File: src/rtl/sar_pkg.sv
// rtl/sar_pkg.sv - shared width, state and phase types for the SAR operand search
package sar_pkg;

    localparam int WIDTH = 8;
    localparam int IDX_W = 3;

    typedef enum logic [1:0] {
        IDLE   = 2'd0,
        SEARCH = 2'd1,
        DONE   = 2'd2
    } state_t;

    typedef enum logic {
        PROBE  = 1'b0,
        SAMPLE = 1'b1
    } phase_t;

endpackage

File: src/rtl/sar_search_8.sv
// rtl/sar_search_8.sv - recovers a hidden comparator operand by MSB-first successive approximation
// SAR_SEARCH_PIPE_EN registers cmp_ge and splits each bit into PROBE/SAMPLE cycles
module sar_search_8 import sar_pkg::*; (
    input  logic             clk,
    input  logic             rst,
    input  logic             start,
    output logic [WIDTH-1:0] cmp_b,
    input  logic             cmp_ge,
    output logic [WIDTH-1:0] result,
    output logic             busy,
    output logic             done
);

    state_t           state_q, state_d;
    logic [IDX_W-1:0] bit_q, bit_d;
    logic [WIDTH-1:0] result_q, result_d;
    logic [WIDTH-1:0] trial;
    logic             step;
    logic             ge_use;

`ifdef SAR_SEARCH_PIPE_EN
    phase_t phase_q, phase_d;
    logic   ge_q;

    always_ff @(posedge clk) begin
        if (rst) begin
            phase_q <= PROBE;
            ge_q    <= 1'b0;
        end else begin
            phase_q <= phase_d;
            ge_q    <= cmp_ge;
        end
    end
`endif

    always_ff @(posedge clk) begin
        if (rst) begin
            state_q  <= IDLE;
            bit_q    <= IDX_W'(WIDTH - 1);
            result_q <= '0;
        end else begin
            state_q  <= state_d;
            bit_q    <= bit_d;
            result_q <= result_d;
        end
    end

    // The trial only differs from result_q in the bit under test, so it doubles as the accepted value
    assign trial = result_q | (WIDTH'(1) << bit_q);

    always_comb begin
        state_d  = state_q;
        bit_d    = bit_q;
        result_d = result_q;
        step     = 1'b0;
        ge_use   = 1'b0;
`ifdef SAR_SEARCH_PIPE_EN
        phase_d  = phase_q;
`endif
        case (state_q)
            IDLE: begin
                if (start) begin
                    state_d  = SEARCH;
                    bit_d    = IDX_W'(WIDTH - 1);
                    result_d = '0;
`ifdef SAR_SEARCH_PIPE_EN
                    phase_d  = PROBE;
`endif
                end
            end
            SEARCH: begin
`ifdef SAR_SEARCH_PIPE_EN
                if (phase_q == PROBE) begin
                    phase_d = SAMPLE;
                end else begin
                    phase_d = PROBE;
                    step    = 1'b1;
                    ge_use  = ge_q;
                end
`else
                step   = 1'b1;
                ge_use = cmp_ge;
`endif
                if (step) begin
                    if (ge_use) begin
                        result_d = trial;
                    end
                    if (bit_q == '0) begin
                        state_d = DONE;
                    end else begin
                        bit_d = bit_q - IDX_W'(1);
                    end
                end
            end
            DONE:    state_d = IDLE;
            default: state_d = IDLE;
        endcase
    end

    assign cmp_b  = (state_q == SEARCH) ? trial : '0;
    assign result = result_q;
    assign busy   = (state_q == SEARCH);
    assign done   = (state_q == DONE);

endmodule

File: config.mk
export PLATFORM = ihp-sg13g2
export DESIGN_NAME = sar_search_8
export DESIGN_NICKNAME = d
export VERILOG_FILES = /design/src/rtl/sar_pkg.sv /design/src/rtl/sar_search_8.sv
export SDC_FILE = /design/constraint.sdc
export NUM_CORES = 1
export LEC_CHECK = 0
export BUFFER_PORTS_ARGS = -buffer_cell sg13g2_buf_4
export CORE_AREA = 20 20 83 86
export DETAILED_ROUTE_END_ITERATION = 6
export DIE_AREA = 0 0 103 106
export SETUP_SLACK_MARGIN = 0.2
export SLEW_MARGIN = 20
export SYNTH_ARGS = -nofsm -noshare
export SYNTH_HDL_FRONTEND = slang
export SYNTH_SLANG_ARGS = --single-unit
export TNS_END_PERCENT = 5
File: constraint.sdc
create_clock -name clk -period 1.05 [get_ports clk]
set_input_delay 0.1575 -clock clk [delete_from_list [all_inputs] [get_ports clk]]
set_output_delay 0.1575 -clock clk [all_outputs]
set_load 0.03 [all_outputs]
==> flow_summary.html, run 1 <==
<table>
<tr><th>Metric</th><th>Value</th></tr>
<tr><th colspan="2">Floorplanning</th></tr>
<tr><td>DIE WIDTH</td><td>about 100 um</td></tr>
<tr><td>Die Area</td><td>between 10000 and 15000 um2</td></tr>
<tr><td>Initial Utilization</td><td>a little under two fifths</td></tr>
<tr><td>Y dimension of the die</td><td>106 um</td></tr>
<tr><td>Boundary Pins</td><td>22</td></tr>
<tr><td>Tap cell count</td><td>0</td></tr>
<tr><td>Rows</td><td>16</td></tr>
<tr><td>Core ar.</td><td>~3800 um2</td></tr>
<tr><th colspan="2">Global route</th></tr>
<tr><td>Wire length of the first global-routing pass</td><td>5.21 mm</td></tr>
<tr><td>Via count of the first global-routing pass</td><td>835</td></tr>
<tr><td>Congestion Overflow GR</td><td>0</td></tr>
<tr><td>Maximum number of pins on one net before global-route repair</td><td>9</td></tr>
<tr><td>Global routing usage summed across all routing layers</td><td>4.28%</td></tr>
<tr><td>Antenna violations before repair</td><td>0</td></tr>
<tr><th colspan="2">STA</th></tr>
<tr><td>Min Clock Period, post-route</td><td>0.992 ns</td></tr>
<tr><td>Count of endpoints failing setup in the final report</td><td>0</td></tr>
<tr><td>Final period utilization</td><td>roughly 95%</td></tr>
<tr><td>Highest clock rate</td><td>1010 MHz</td></tr>
<tr><td>Setup Skew</td><td>0.000838 ns</td></tr>
<tr><td>Max-fanout violation count</td><td>0</td></tr>
<tr><td>Setup ws final</td><td>0.0577 ns</td></tr>
<tr><td>Worst hold slack</td><td>about 0.13 ns</td></tr>
<tr><td>Worst slew pin tran</td><td>between 0.1 and 0.15 ns</td></tr>
<tr><td>RSZ-0062 raised after global routing</td><td>yes</td></tr>
<tr><td>Total count of hold-check failures in the final report</td><td>0</td></tr>
<tr><td>Number of max-slew violations in the final report</td><td>0</td></tr>
<tr><td>Worst slew margin relative to its limit</td><td>around 94%</td></tr>
<tr><th colspan="2">Finish</th></tr>
<tr><td># nets final</td><td>roughly 150</td></tr>
<tr><td>Number of inserted diodes</td><td>0</td></tr>
<tr><td>Fraction of layout instances using a drive strength above 1</td><td>between 40% and 50%</td></tr>
<tr><td>Post-synthesis to final-layout area growth</td><td>55.6%</td></tr>
<tr><td>Register area</td><td>646 um2</td></tr>
<tr><td>Total area of multi-input combinational cells</td><td>693 um2</td></tr>
<tr><td>Number of fill cells in the layout</td><td>around 200</td></tr>
<tr><td>Non-Filler Cell Area, Final</td><td>2160 um2</td></tr>
<tr><td>Final core utilization</td><td>a little under three fifths</td></tr>
<tr><th colspan="2">Clock network</th></tr>
<tr><td>Number of levels the H-tree was split into</td><td>1</td></tr>
<tr><td>Number of buffers created by CTS</td><td>3</td></tr>
<tr><td>Clock slew at reported path FFs</td><td>0.08 ns</td></tr>
<tr><td>Buffer type at the clock tree root</td><td>buf_2</td></tr>
<tr><td>Number of buffers inserted for hold repair after clock tree synthesis</td><td>0</td></tr>
<tr><td>Clk sinks</td><td>13</td></tr>
<tr><td>Worst-skew pair later-pin latency</td><td>0.17 ns</td></tr>
<tr><td>Worst-case clock buffer depth</td><td>2</td></tr>
<tr><td>CTS tree</td><td>built</td></tr>
<tr><th colspan="2">Logic synthesis</th></tr>
<tr><td>Library cell with the highest instance count after synthesis</td><td>a21oi_1</td></tr>
<tr><td>Post-synthesis instance total</td><td>91</td></tr>
<tr><td>Synth top area cells</td><td>dfrbpq_1 46%, a21oi_1 13%, o21ai_1 7.2%</td></tr>
<tr><td>Flop and latch count out of synthesis</td><td>13</td></tr>
<tr><td>Synth Flop Type</td><td>dfrbpq_1</td></tr>
<tr><td>Sequential element share of the synthesized area</td><td>45.9%</td></tr>
<tr><td>Synth warn</td><td>1</td></tr>
<tr><td>Area share of the leading cell type in the synthesized netlist</td><td>45.9%</td></tr>
<tr><td>Cell type with the largest total area after synthesis</td><td>dfrbpq_1</td></tr>
<tr><td>Number of library cell types mapped by synthesis</td><td>22</td></tr>
<tr><td>Synth top cells by count</td><td>20 x a21oi_1, 13 x dfrbpq_1, 11 x o21ai_1</td></tr>
<tr><td>Post-Syn Area per Cell</td><td>15.3 um2</td></tr>
<tr><td>Post-Synthesis Cell Area</td><td>1390 um2</td></tr>
<tr><th colspan="2">Power and ir drop</th></tr>
<tr><td>Total power</td><td>980 uW</td></tr>
<tr><td>Cell leakage power</td><td>120 nW</td></tr>
<tr><td>Max rail drop VDD</td><td>between 3 and 4 mV</td></tr>
<tr><td>Part of the power in the clock network</td><td>between 10% and 20%</td></tr>
<tr><td>Fraction of power consumed by sequential logic</td><td>slightly below 70%</td></tr>
<tr><td>Part of the total power dissipated in combinational logic</td><td>15.0%</td></tr>
<tr><td>Internal Dissipation</td><td>794 uW</td></tr>
<tr><td>Switching share of power</td><td>19.0%</td></tr>
<tr><td>Sw power</td><td>186 uW</td></tr>
<tr><td>Power per cell area</td><td>454 nW/um2</td></tr>
<tr><th colspan="2">Setup path</th></tr>
<tr><td>Crit-path cells</td><td>nand2b_2 &gt; buf_8 &gt; a21oi_2 &gt; buf_8</td></tr>
<tr><td>Crit end category</td><td>primary output</td></tr>
<tr><td>Maximum fanout along the worst path</td><td>6</td></tr>
<tr><td>Slowest stage cell on the critical path</td><td>dfrbpq_2</td></tr>
<tr><td>CP dominant cell by count</td><td>buf_8</td></tr>
<tr><td>Cell count of the worst reg-to-reg path</td><td>5</td></tr>
<tr><td>Arrival time of the worst setup path</td><td>0.83 ns</td></tr>
<tr><td>CP peak stage delay</td><td>0.21 ns</td></tr>
<tr><td>Worst reg2reg setup slack</td><td>0.13 ns</td></tr>
<tr><td>Type of the worst setup path</td><td>flip-flop to primary output</td></tr>
<tr><td>Required time of the worst setup path</td><td>0.89 ns</td></tr>
<tr><td>Critical Path Start Type</td><td>flip-flop</td></tr>
<tr><td>Endpoint of the worst register-to-register path</td><td>bit_q[1]</td></tr>
<tr><td>Worst r2r src</td><td>state_q[1]</td></tr>
<tr><td>Critical path origin</td><td>state_q[1]</td></tr>
<tr><td>Endpoint of the most critical setup path</td><td>cmp_b[0]</td></tr>
<tr><th colspan="2">Placed design</th></tr>
<tr><td>Last weighted congestion value of the routability-driven placer</td><td>0.507</td></tr>
<tr><td>Placement-stage cell area</td><td>1790 um2</td></tr>
<tr><td>Number of port buffers</td><td>21</td></tr>
<tr><td>Worst slack after detailed placement</td><td>0.168 ns</td></tr>
<tr><td>Placed wire-length estimate</td><td>2.38 mm</td></tr>
<tr><th colspan="2">Hold path</th></tr>
<tr><td>Hold Path Cell Cnt</td><td>2</td></tr>
<tr><td>Worst min-delay path class</td><td>input pin to flip-flop</td></tr>
<tr><th colspan="2">Route</th></tr>
<tr><td>DR DRC count</td><td>0</td></tr>
<tr><td>Number of iterations in the first detailed-routing pass</td><td>2</td></tr>
<tr><td>Metal4 routed WL</td><td>about 60 um</td></tr>
<tr><td>Overall via count from detail_route</td><td>794</td></tr>
<tr><td>Total wire length</td><td>about 3.2 mm</td></tr>
<tr><td>Antenna-violating nets left</td><td>0</td></tr>
<tr><td>DRC marker count from the first detailed-route iteration</td><td>57</td></tr>
<tr><td>Per-cell via count in the routed design</td><td>about 5.5</td></tr>
<tr><td>Mean routed wirelength per cell</td><td>between 20 and 25 um</td></tr>
<tr><td>Sum of Metal3 wire segment lengths after detailed routing</td><td>roughly 1.3 mm</td></tr>
<tr><td>Detailed-routing wirelength on Metal2</td><td>1.88 mm</td></tr>
<tr><th colspan="2">Run</th></tr>
<tr><td>Number of max-cap violations</td><td>0</td></tr>
<tr><th colspan="2">Status</th></tr>
<tr><td>Status</td><td>finished, final reports clean</td></tr>
</table>
## cells in the final DEF (no fill, tap or decap)
cell      count
nor2b_1       3
or4_1         1
and2_2        1
buf_1        12
inv_4         1
or3_1         1
nand2b_2      2
a21oi_2       6
buf_2         8
inv_1         4
a21oi_1      14
dfrbpq_1      8
nand3_1       1
buf_8        13
tiehi        13
buf_4        12
nor3_1        3
nand4_1       8
inv_2         1
dfrbpq_2      5
o21ai_1      11
nor2_1        2
nor2b_2       2
buf_16        1
nor2_2        8
a21o_1        2
or2_1         1
## worst max-delay path: cells and delay by family (launching register included)
family / cells / cell delay, ns
buf+inv: 2 / 0.21
flops: 1 / 0.21
simple gates: 1 / 0.16
compound gates: 1 / 0.07
## power by group through the flow
stage	Clock [mW]	Sequential [mW]	Combinational [mW]
2_1_floorplan	0	0.679	0.0588
3_3_place_gp	0	0.679	0.0916
3_5_place_dp	0	0.679	0.0908
4_1_cts	0.179	0.665	0.117
5_1_grt	0.196	0.664	0.157
6_report	0.168	0.665	0.147
## routing by layer
metal	vias up	track usage (%)	part of all wire (%)
Metal1	425	-	-
Metal2	360	12.4	58
Metal3	9	5.73	40
Metal4	0	0	1.8
Metal5	-	0	0
## stage by stage
step / setup TNS, ns / cells
global placement: 0 / 130
global route: -0.0415 / 144
CTS: 0 / 138
detailed placement: 0 / 130
finish: 0 / 144
floorplan: 0 / 103
## flip-flops by register name, indices dropped and copies added, names as in the netlist
signal and count:
bit_q 3, state_q 2, result 8
## cell type report
type	instances	share of cell area, %
Multi-Input combinational cell	66	32.1
Timing Repair Buffer	43	30.5
Sequential cell	13	29.9
Tie cell	13	4.37
Inverter	5	1.60
Clock buffer	3	1.26
Clock inverter	1	0.252
## logic make-up after synthesis
family | after synthesis | share of synthesized area, %
other | 1 | 0.523
buffers and inverters | 11 | 8.50
AO/OA/AOI/OAI | 33 | 22.1
AND/OR/NAND/NOR | 33 | 23.0
flip-flops | 13 | 45.9
## timing repair
action                     CTS  global route
setup endpoints to repair   14            16
cloned                       0             0
pin swaps                    3            20
setup buffers                4             6
gates resized for setup     30            14
## worst min path at each step
stage | to | startpoint
3_5_place_dp | result[2] | result[2]
5_1_grt | result[6] | rst
3_3_place_gp | result[2] | result[2]
2_1_floorplan | bit_q[2] | rst
6_report | result[2] | rst
4_1_cts | result[2] | rst
No activity file was read; power rests on OpenSTA's default activity.
==> inputs of run 2 (changes only) <==
--- a/config.mk
+++ b/config.mk
@@ -9,6 +9,7 @@
 export CORE_AREA = 20 20 83 86
 export DETAILED_ROUTE_END_ITERATION = 6
 export DIE_AREA = 0 0 103 106
+export PLACE_DENSITY_LB_ADDON = 0.08
 export SETUP_SLACK_MARGIN = 0.2
 export SLEW_MARGIN = 20
 export SYNTH_ARGS = -nofsm -noshare
==> constraint.sdc (replaced) <==
create_clock -name clk -period 1.1 [get_ports clk]
set_input_delay 0.165 -clock clk [delete_from_list [all_inputs] [get_ports clk]]
set_output_delay 0.165 -clock clk [all_outputs]
set_load 0.03 [all_outputs]
==> flow_summary.html, run 2 (synthesis gave the netlist of run 1 again) <==
<table>
<tr><th>Metric</th><th>Value</th></tr>
<tr><th colspan="2">Status</th></tr>
<tr><td>Status</td><td>finished, final reports clean</td></tr>
<tr><th colspan="2">Floorplanning</th></tr>
<tr><td>Die Area</td><td>between 10000 and 15000 um2</td></tr>
<tr><td>Core ar.</td><td>3770 um2</td></tr>
<tr><td>DIE WIDTH</td><td>103 um</td></tr>
<tr><td>Y dimension of the die</td><td>106 um</td></tr>
<tr><td>Tap cell count</td><td>0</td></tr>
<tr><td>Initial Utilization</td><td>36.8%</td></tr>
<tr><td>Boundary Pins</td><td>22</td></tr>
<tr><td>Rows</td><td>16</td></tr>
<tr><th colspan="2">Route</th></tr>
<tr><td>Total wire length</td><td>3.35 mm</td></tr>
<tr><td>Mean routed wirelength per cell</td><td>23.8 um</td></tr>
<tr><td>Overall via count from detail_route</td><td>833</td></tr>
<tr><td>Number of iterations in the first detailed-routing pass</td><td>4</td></tr>
<tr><td>Per-cell via count in the routed design</td><td>5.91</td></tr>
<tr><td>Antenna-violating nets left</td><td>0</td></tr>
<tr><td>DR DRC count</td><td>0</td></tr>
<tr><td>DRC marker count from the first detailed-route iteration</td><td>73</td></tr>
<tr><th colspan="2">Clock network</th></tr>
<tr><td>Number of levels the H-tree was split into</td><td>1</td></tr>
<tr><td>Buffer type at the clock tree root</td><td>buf_2</td></tr>
<tr><td>Clock slew at reported path FFs</td><td>0.09 ns</td></tr>
<tr><td>Number of buffers created by CTS</td><td>3</td></tr>
<tr><td>Worst-case clock buffer depth</td><td>2</td></tr>
<tr><td>CTS tree</td><td>built</td></tr>
<tr><td>Number of buffers inserted for hold repair after clock tree synthesis</td><td>0</td></tr>
<tr><td>Worst-skew pair later-pin latency</td><td>~0.18 ns</td></tr>
<tr><td>Clk sinks</td><td>13</td></tr>
<tr><th colspan="2">Setup path</th></tr>
<tr><td>Crit end category</td><td>primary output</td></tr>
<tr><td>Endpoint of the most critical setup path</td><td>cmp_b[1]</td></tr>
<tr><td>Worst reg2reg setup slack</td><td>0.21 ns</td></tr>
<tr><td>Critical Path Start Type</td><td>flip-flop</td></tr>
<tr><td>Required time of the worst setup path</td><td>between 0.9 and 1 ns</td></tr>
<tr><td>Maximum fanout along the worst path</td><td>5</td></tr>
<tr><td>Arrival time of the worst setup path</td><td>0.87 ns</td></tr>
<tr><td>Critical path origin</td><td>bit_q[2]</td></tr>
<tr><td>Type of the worst setup path</td><td>flip-flop to primary output</td></tr>
<tr><td>Cell count of the worst reg-to-reg path</td><td>6</td></tr>
<tr><td>Endpoint of the worst register-to-register path</td><td>result[5]</td></tr>
<tr><td>Worst r2r src</td><td>state_q[1]</td></tr>
<tr><th colspan="2">STA</th></tr>
<tr><td>Min Clock Period, post-route</td><td>just over 1 ns</td></tr>
<tr><td>Setup ws final</td><td>approximately 0.068 ns</td></tr>
<tr><td>Highest clock rate</td><td>969 MHz</td></tr>
<tr><td>Max-fanout violation count</td><td>0</td></tr>
<tr><td>Number of max-slew violations in the final report</td><td>0</td></tr>
<tr><td>Total count of hold-check failures in the final report</td><td>0</td></tr>
<tr><td>Setup Skew</td><td>0.00389 ns</td></tr>
<tr><td>Worst hold slack</td><td>between 0.1 and 0.15 ns</td></tr>
<tr><td>Count of endpoints failing setup in the final report</td><td>0</td></tr>
<tr><td>Worst slew margin relative to its limit</td><td>a little over nine tenths</td></tr>
<tr><td>Final period utilization</td><td>93.8%</td></tr>
<tr><td>RSZ-0062 raised after global routing</td><td>yes</td></tr>
<tr><td>Worst slew pin tran</td><td>0.138 ns</td></tr>
<tr><th colspan="2">Power and ir drop</th></tr>
<tr><td>Sw power</td><td>181 uW</td></tr>
<tr><td>Part of the total power dissipated in combinational logic</td><td>roughly 14%</td></tr>
<tr><td>Switching share of power</td><td>19.6%</td></tr>
<tr><td>Part of the power in the clock network</td><td>between 10% and 20%</td></tr>
<tr><td>Power per cell area</td><td>roughly 450 nW/um2</td></tr>
<tr><td>Fraction of power consumed by sequential logic</td><td>68.2%</td></tr>
<tr><td>Max rail drop VDD</td><td>about 3.3 mV</td></tr>
<tr><td>Internal Dissipation</td><td>746 uW</td></tr>
<tr><td>Total power</td><td>927 uW</td></tr>
<tr><td>Cell leakage power</td><td>122 nW</td></tr>
<tr><th colspan="2">Global route</th></tr>
<tr><td>Via count of the first global-routing pass</td><td>816</td></tr>
<tr><td>Wire length of the first global-routing pass</td><td>5.28 mm</td></tr>
<tr><td>Congestion Overflow GR</td><td>0</td></tr>
<tr><td>Maximum number of pins on one net before global-route repair</td><td>9</td></tr>
<tr><td>Antenna violations before repair</td><td>0</td></tr>
<tr><td>Global routing usage summed across all routing layers</td><td>4.42%</td></tr>
<tr><th colspan="2">Placed design</th></tr>
<tr><td>Placed wire-length estimate</td><td>~2.5 mm</td></tr>
<tr><td>Last weighted congestion value of the routability-driven placer</td><td>0.496</td></tr>
<tr><td>Worst slack after detailed placement</td><td>approximately 0.12 ns</td></tr>
<tr><td>Number of port buffers</td><td>21</td></tr>
<tr><th colspan="2">Hold path</th></tr>
<tr><td>Worst min-delay path class</td><td>input pin to flip-flop</td></tr>
<tr><th colspan="2">Run</th></tr>
<tr><td>Number of max-cap violations</td><td>0</td></tr>
<tr><th colspan="2">Finish</th></tr>
<tr><td>Flip-flop count of the largest register, all copies and words added</td><td>8</td></tr>
<tr><td>Number of inserted diodes</td><td>0</td></tr>
<tr><td>Number of fill cells in the layout</td><td>around 210</td></tr>
<tr><td>Post-synthesis to final-layout area growth</td><td>49.3%</td></tr>
<tr><td>Leading cell types in the layout, fill and taps excluded</td><td>20 x buf_4, 17 x a21oi_1, 13 x tiehi</td></tr>
<tr><td>Most frequent standard cell in the layout excluding fill and tap cells</td><td>buf_4</td></tr>
<tr><td>Fraction of layout instances using a drive strength above 1</td><td>between 30% and 40%</td></tr>
<tr><td># nets final</td><td>146</td></tr>
</table>
[run 2: cell types whose count changed in the layout (fill, tap and decap cells not counted), moves of 3 or more]
cell     before  now
nor2_1        2    6
nor2_2        8    4
a21oi_1      14   17
buf_2         8    4
buf_4        12   20
a21oi_2       6    3
buf_8        13    5
[run 2: worst min-delay path by stage]
stage                   start   endpoint  slack (ns)  depth (start not counted)
floorplan                 rst   bit_q[2]        0.26                          1
global placement    result[4]  result[4]        0.32                          2
detailed placement  result[3]  result[3]        0.31                          2
CTS                       rst  result[2]        0.14                          2
global route              rst  result[6]        0.12                          2
finish                    rst  result[2]        0.14                          2
[run 2: what timing repair did]
action | CTS | global route
gates cloned | 0 | 0
setup buffers | 8 | 1
setup endpoints to repair | 13 | 19
gates resized for setup | 19 | 15
pin swaps | 3 | 10
[run 2: critical path: stages (launching register included)]
cell      delay [ns]
dfrbpq_2        0.24
buf_8           0.09
nor2b_2         0.10
a21oi_2         0.09
nor2_2          0.08
buf_8           0.10
[run 2: layout make-up]
| type | count | area (um2) | area share (%) |
|---|---|---|---|
| Timing Repair Buffer | 40 | 595 | 28.7 |
| Clock buffer | 3 | 27.2 | 1.31 |
| Sequential cell | 13 | 644 | 31.1 |
| Inverter | 5 | 43.5 | 2.10 |
| Multi-Input combinational cell | 66 | 662 | 32.0 |
| Clock inverter | 1 | 5.44 | 0.263 |
| Tie cell | 13 | 94.3 | 4.55 |
[run 2: per-stage QoR]
stage | utilization [%] | cell area [um2] | setup TNS, ns | std cells
floorplan | - | 1480 | 0 | 103
global placement | 46.8 | 1770 | 0 | 128
detailed placement | 46.8 | 1770 | 0 | 128
CTS | 51.4 | 1940 | 0 | 140
global route | 54.9 | 2070 | -0.0275 | 141
finish | 54.9 | 2070 | 0 | 141
[run 2: power groups by stage]
| stage | sequential [mW] | combinational (mW) | clock, mW |
|---|---|---|---|
| 2_1_floorplan | 0.648 | 0.0559 | 0 |
| 6_report | 0.633 | 0.125 | 0.169 |
| 5_1_grt | 0.631 | 0.134 | 0.204 |
| 3_5_place_dp | 0.646 | 0.0882 | 0 |
| 3_3_place_gp | 0.646 | 0.0866 | 0 |
| 4_1_cts | 0.632 | 0.101 | 0.173 |
[run 2: layer usage]
metal | global-route usage [%] | wire [um] | vias to the layer above
Metal1 | - | - | 422
Metal2 | 12.2 | 1790 | 388
Metal3 | 6.35 | 1440 | 23
Metal4 | 0 | 119 | 0
Metal5 | 0 | 0 | -
==> inputs of run 3 (changes only) <==
==> constraint.sdc (replaced) <==
create_clock -name clk -period 1.13 [get_ports clk]
set_input_delay 0.1695 -clock clk [delete_from_list [all_inputs] [get_ports clk]]
set_output_delay 0.1695 -clock clk [all_outputs]
set_load 0.03 [all_outputs]
==> flow_summary.html, run 3 (synthesis gave the netlist of run 1 again) <==
<table>
<tr><th>Metric</th><th>Value</th></tr>
<tr><th colspan="2">Floorplanning</th></tr>
<tr><td>Rows</td><td>16</td></tr>
<tr><td>Initial Utilization</td><td>between 30% and 40%</td></tr>
<tr><td>DIE WIDTH</td><td>103 um</td></tr>
<tr><td>Tap cell count</td><td>0</td></tr>
<tr><td>Y dimension of the die</td><td>106 um</td></tr>
<tr><td>Die Area</td><td>10900 um2</td></tr>
<tr><td>Core ar.</td><td>around 3800 um2</td></tr>
<tr><td>Boundary Pins</td><td>22</td></tr>
<tr><th colspan="2">Finish</th></tr>
<tr><td>Flip-flop count of the largest register, all copies and words added</td><td>8</td></tr>
<tr><td>Number of fill cells in the layout</td><td>around 230</td></tr>
<tr><td>Leading cell types in the layout, fill and taps excluded</td><td>19 x buf_4, 17 x a21oi_1, 17 x buf_1</td></tr>
<tr><td>Most frequent standard cell in the layout excluding fill and tap cells</td><td>buf_4</td></tr>
<tr><td>Number of inserted diodes</td><td>0</td></tr>
<tr><td>Post-synthesis to final-layout area growth</td><td>45.2%</td></tr>
<tr><td># nets final</td><td>150</td></tr>
<tr><td>Fraction of layout instances using a drive strength above 1</td><td>34.5%</td></tr>
<tr><th colspan="2">STA</th></tr>
<tr><td>Max-fanout violation count</td><td>0</td></tr>
<tr><td>Min Clock Period, post-route</td><td>1.03 ns</td></tr>
<tr><td>Total count of hold-check failures in the final report</td><td>0</td></tr>
<tr><td>RSZ-0062 raised after global routing</td><td>yes</td></tr>
<tr><td>Post-route setup TNS</td><td>0 ns</td></tr>
<tr><td>Worst slew pin tran</td><td>0.150 ns</td></tr>
<tr><td>Highest clock rate</td><td>between 900 and 1000 MHz</td></tr>
<tr><td>Worst hold slack</td><td>approximately 0.15 ns</td></tr>
<tr><td>Number of max-slew violations in the final report</td><td>0</td></tr>
<tr><td>Worst slew margin relative to its limit</td><td>94.0%</td></tr>
<tr><td>Setup Skew</td><td>~0.005 ns</td></tr>
<tr><td>Count of endpoints failing setup in the final report</td><td>0</td></tr>
<tr><td>Final period utilization</td><td>91.5%</td></tr>
<tr><th colspan="2">Setup path</th></tr>
<tr><td>Crit end category</td><td>primary output</td></tr>
<tr><td>Worst r2r src</td><td>bit_q[0]</td></tr>
<tr><td>Critical path origin</td><td>state_q[1]</td></tr>
<tr><td>Crit-path cells</td><td>nand2b_2 &gt; buf_8 &gt; nor2_1 &gt; buf_4</td></tr>
<tr><td>Critical Path Start Type</td><td>flip-flop</td></tr>
<tr><td>Arrival time of the worst setup path</td><td>0.86 ns</td></tr>
<tr><td>Buffers and inverters on the worst path</td><td>2</td></tr>
<tr><td>CP peak stage delay</td><td>~0.21 ns</td></tr>
<tr><td>Cell count of the worst reg-to-reg path</td><td>6</td></tr>
<tr><td>Required time of the worst setup path</td><td>roughly 0.96 ns</td></tr>
<tr><td>Critical path's top delay family</td><td>buffers and inverters</td></tr>
<tr><td>Maximum fanout along the worst path</td><td>8</td></tr>
<tr><td>Type of the worst setup path</td><td>flip-flop to primary output</td></tr>
<tr><td>Path length in cells of the critical path</td><td>4</td></tr>
<tr><td>Slowest stage cell on the critical path</td><td>dfrbpq_2</td></tr>
<tr><th colspan="2">Clock network</th></tr>
<tr><td>Number of buffers created by CTS</td><td>3</td></tr>
<tr><td>CTS tree</td><td>built</td></tr>
<tr><td>Clock slew at reported path FFs</td><td>0.08 ns</td></tr>
<tr><td>Worst-case clock buffer depth</td><td>2</td></tr>
<tr><td>Number of levels the H-tree was split into</td><td>1</td></tr>
<tr><td>Worst-skew pair later-pin latency</td><td>0.17 ns</td></tr>
<tr><td>Clk sinks</td><td>13</td></tr>
<tr><td>Buffer type at the clock tree root</td><td>buf_2</td></tr>
<tr><th colspan="2">Route</th></tr>
<tr><td>Overall via count from detail_route</td><td>811</td></tr>
<tr><td>DRC marker count from the first detailed-route iteration</td><td>41</td></tr>
<tr><td>Per-cell via count in the routed design</td><td>5.59</td></tr>
<tr><td>Antenna-violating nets left</td><td>0</td></tr>
<tr><td>DR DRC count</td><td>0</td></tr>
<tr><td>Number of iterations in the first detailed-routing pass</td><td>3</td></tr>
<tr><td>Mean routed wirelength per cell</td><td>roughly 23 um</td></tr>
<tr><td>Total wire length</td><td>3.30 mm</td></tr>
<tr><th colspan="2">Run</th></tr>
<tr><td>Number of max-cap violations</td><td>0</td></tr>
<tr><th colspan="2">Power and ir drop</th></tr>
<tr><td>Part of the power in the clock network</td><td>17.4%</td></tr>
<tr><td>Part of the total power dissipated in combinational logic</td><td>11.9%</td></tr>
<tr><td>Power per cell area</td><td>434 nW/um2</td></tr>
<tr><td>Switching share of power</td><td>18.4%</td></tr>
<tr><td>Cell leakage power</td><td>121 nW</td></tr>
<tr><td>Max rail drop VDD</td><td>2.67 mV</td></tr>
<tr><td>Total power</td><td>875 uW</td></tr>
<tr><td>Internal Dissipation</td><td>between 700 and 800 uW</td></tr>
<tr><td>Sw power</td><td>161 uW</td></tr>
<tr><td>Fraction of power consumed by sequential logic</td><td>a little over two thirds</td></tr>
<tr><th colspan="2">Placed design</th></tr>
<tr><td>Placed wire-length estimate</td><td>roughly 2.4 mm</td></tr>
<tr><td>Last weighted congestion value of the routability-driven placer</td><td>just under 0.5</td></tr>
<tr><td>Number of port buffers</td><td>21</td></tr>
<tr><th colspan="2">Global route</th></tr>
<tr><td>Wire length of the first global-routing pass</td><td>5.13 mm</td></tr>
<tr><td>Antenna violations before repair</td><td>0</td></tr>
<tr><td>Global routing usage summed across all routing layers</td><td>4.31%</td></tr>
<tr><td>Maximum number of pins on one net before global-route repair</td><td>9</td></tr>
<tr><td>Congestion Overflow GR</td><td>0</td></tr>
<tr><td>Via count of the first global-routing pass</td><td>796</td></tr>
<tr><th colspan="2">Hold path</th></tr>
<tr><td>Source of the worst hold timing path</td><td>rst</td></tr>
<tr><td>Hold Path Cell Cnt</td><td>2</td></tr>
<tr><td>Worst min-delay path class</td><td>input pin to flip-flop</td></tr>
<tr><th colspan="2">Status</th></tr>
<tr><td>Status</td><td>finished, final reports clean</td></tr>
</table>
run 3: cell types whose count changed in the layout (fill, tap and decap cells not counted), sizes merged:
cell | previous run | this run
buf | 43 | 47
run 3: worst paths after layout:
path	to	slack (ns)
hold reg to reg	result[6]	0.34
setup reg to reg	result[3]	0.17
setup / recovery	cmp_b[5]	0.1
hold / removal	result[6]	0.15
run 3: worst reg2reg max path, stage delays in order (launching register included):
cell	delay, ns
dfrbpq_2	0.25
nor2b_2	0.17
buf_1	0.09
buf_1	0.06
buf_1	0.07
nand4_1	0.11
a21oi_1	0.09
run 3: per-layer routing:
layer | track usage [%] | vias up | wire [um]
Metal1 | - | 427 | -
Metal2 | 11.5 | 368 | 1780
Metal5 | 0 | - | 0
Metal4 | 0 | 0 | 87
Metal3 | 6.48 | 16 | 1430
run 3: area by class of cell:
cell class / instances / area [um2] / share of cell area, %
flip-flops and latches: 13 / 646 / 32.0
clock buffers: 3 / 27.2 / 1.35
tie cells: 13 / 94.3 / 4.68
repair buffers: 44 / 544 / 27.0
inverters: 5 / 36.3 / 1.80
multi-input cells: 66 / 662 / 32.9
clock inverters: 1 / 5.44 / 0.270
run 3: power by group through the flow:
stage	combinational (mW)	clock [mW]	sequential [mW]
2_1_floorplan	0.0544	0	0.631
3_3_place_gp	0.0814	0	0.631
3_5_place_dp	0.0829	0	0.631
4_1_cts	0.0885	0.163	0.619
5_1_grt	0.114	0.179	0.617
6_report	0.104	0.152	0.620
run 3: per-stage QoR:
stage	worst slack, ns	cells	instance area [um2]	util [%]
after global routing	0.0406	145	2020	53.4
after detailed placement	0.151	126	1750	46.5
after CTS	0.0947	138	1920	50.9
final	0.0965	145	2020	53.4
after floorplan	0.238	103	1480	-
after global placement	0.169	126	1750	46.5
run 3: timing repair:
item / in CTS / in global routing
pin swaps: 4 / 2
endpoints found under the setup margin: 14 / 13
hold buffers: 0 / 0
gates resized for setup: 17 / 10
setup buffers: 8 / 7
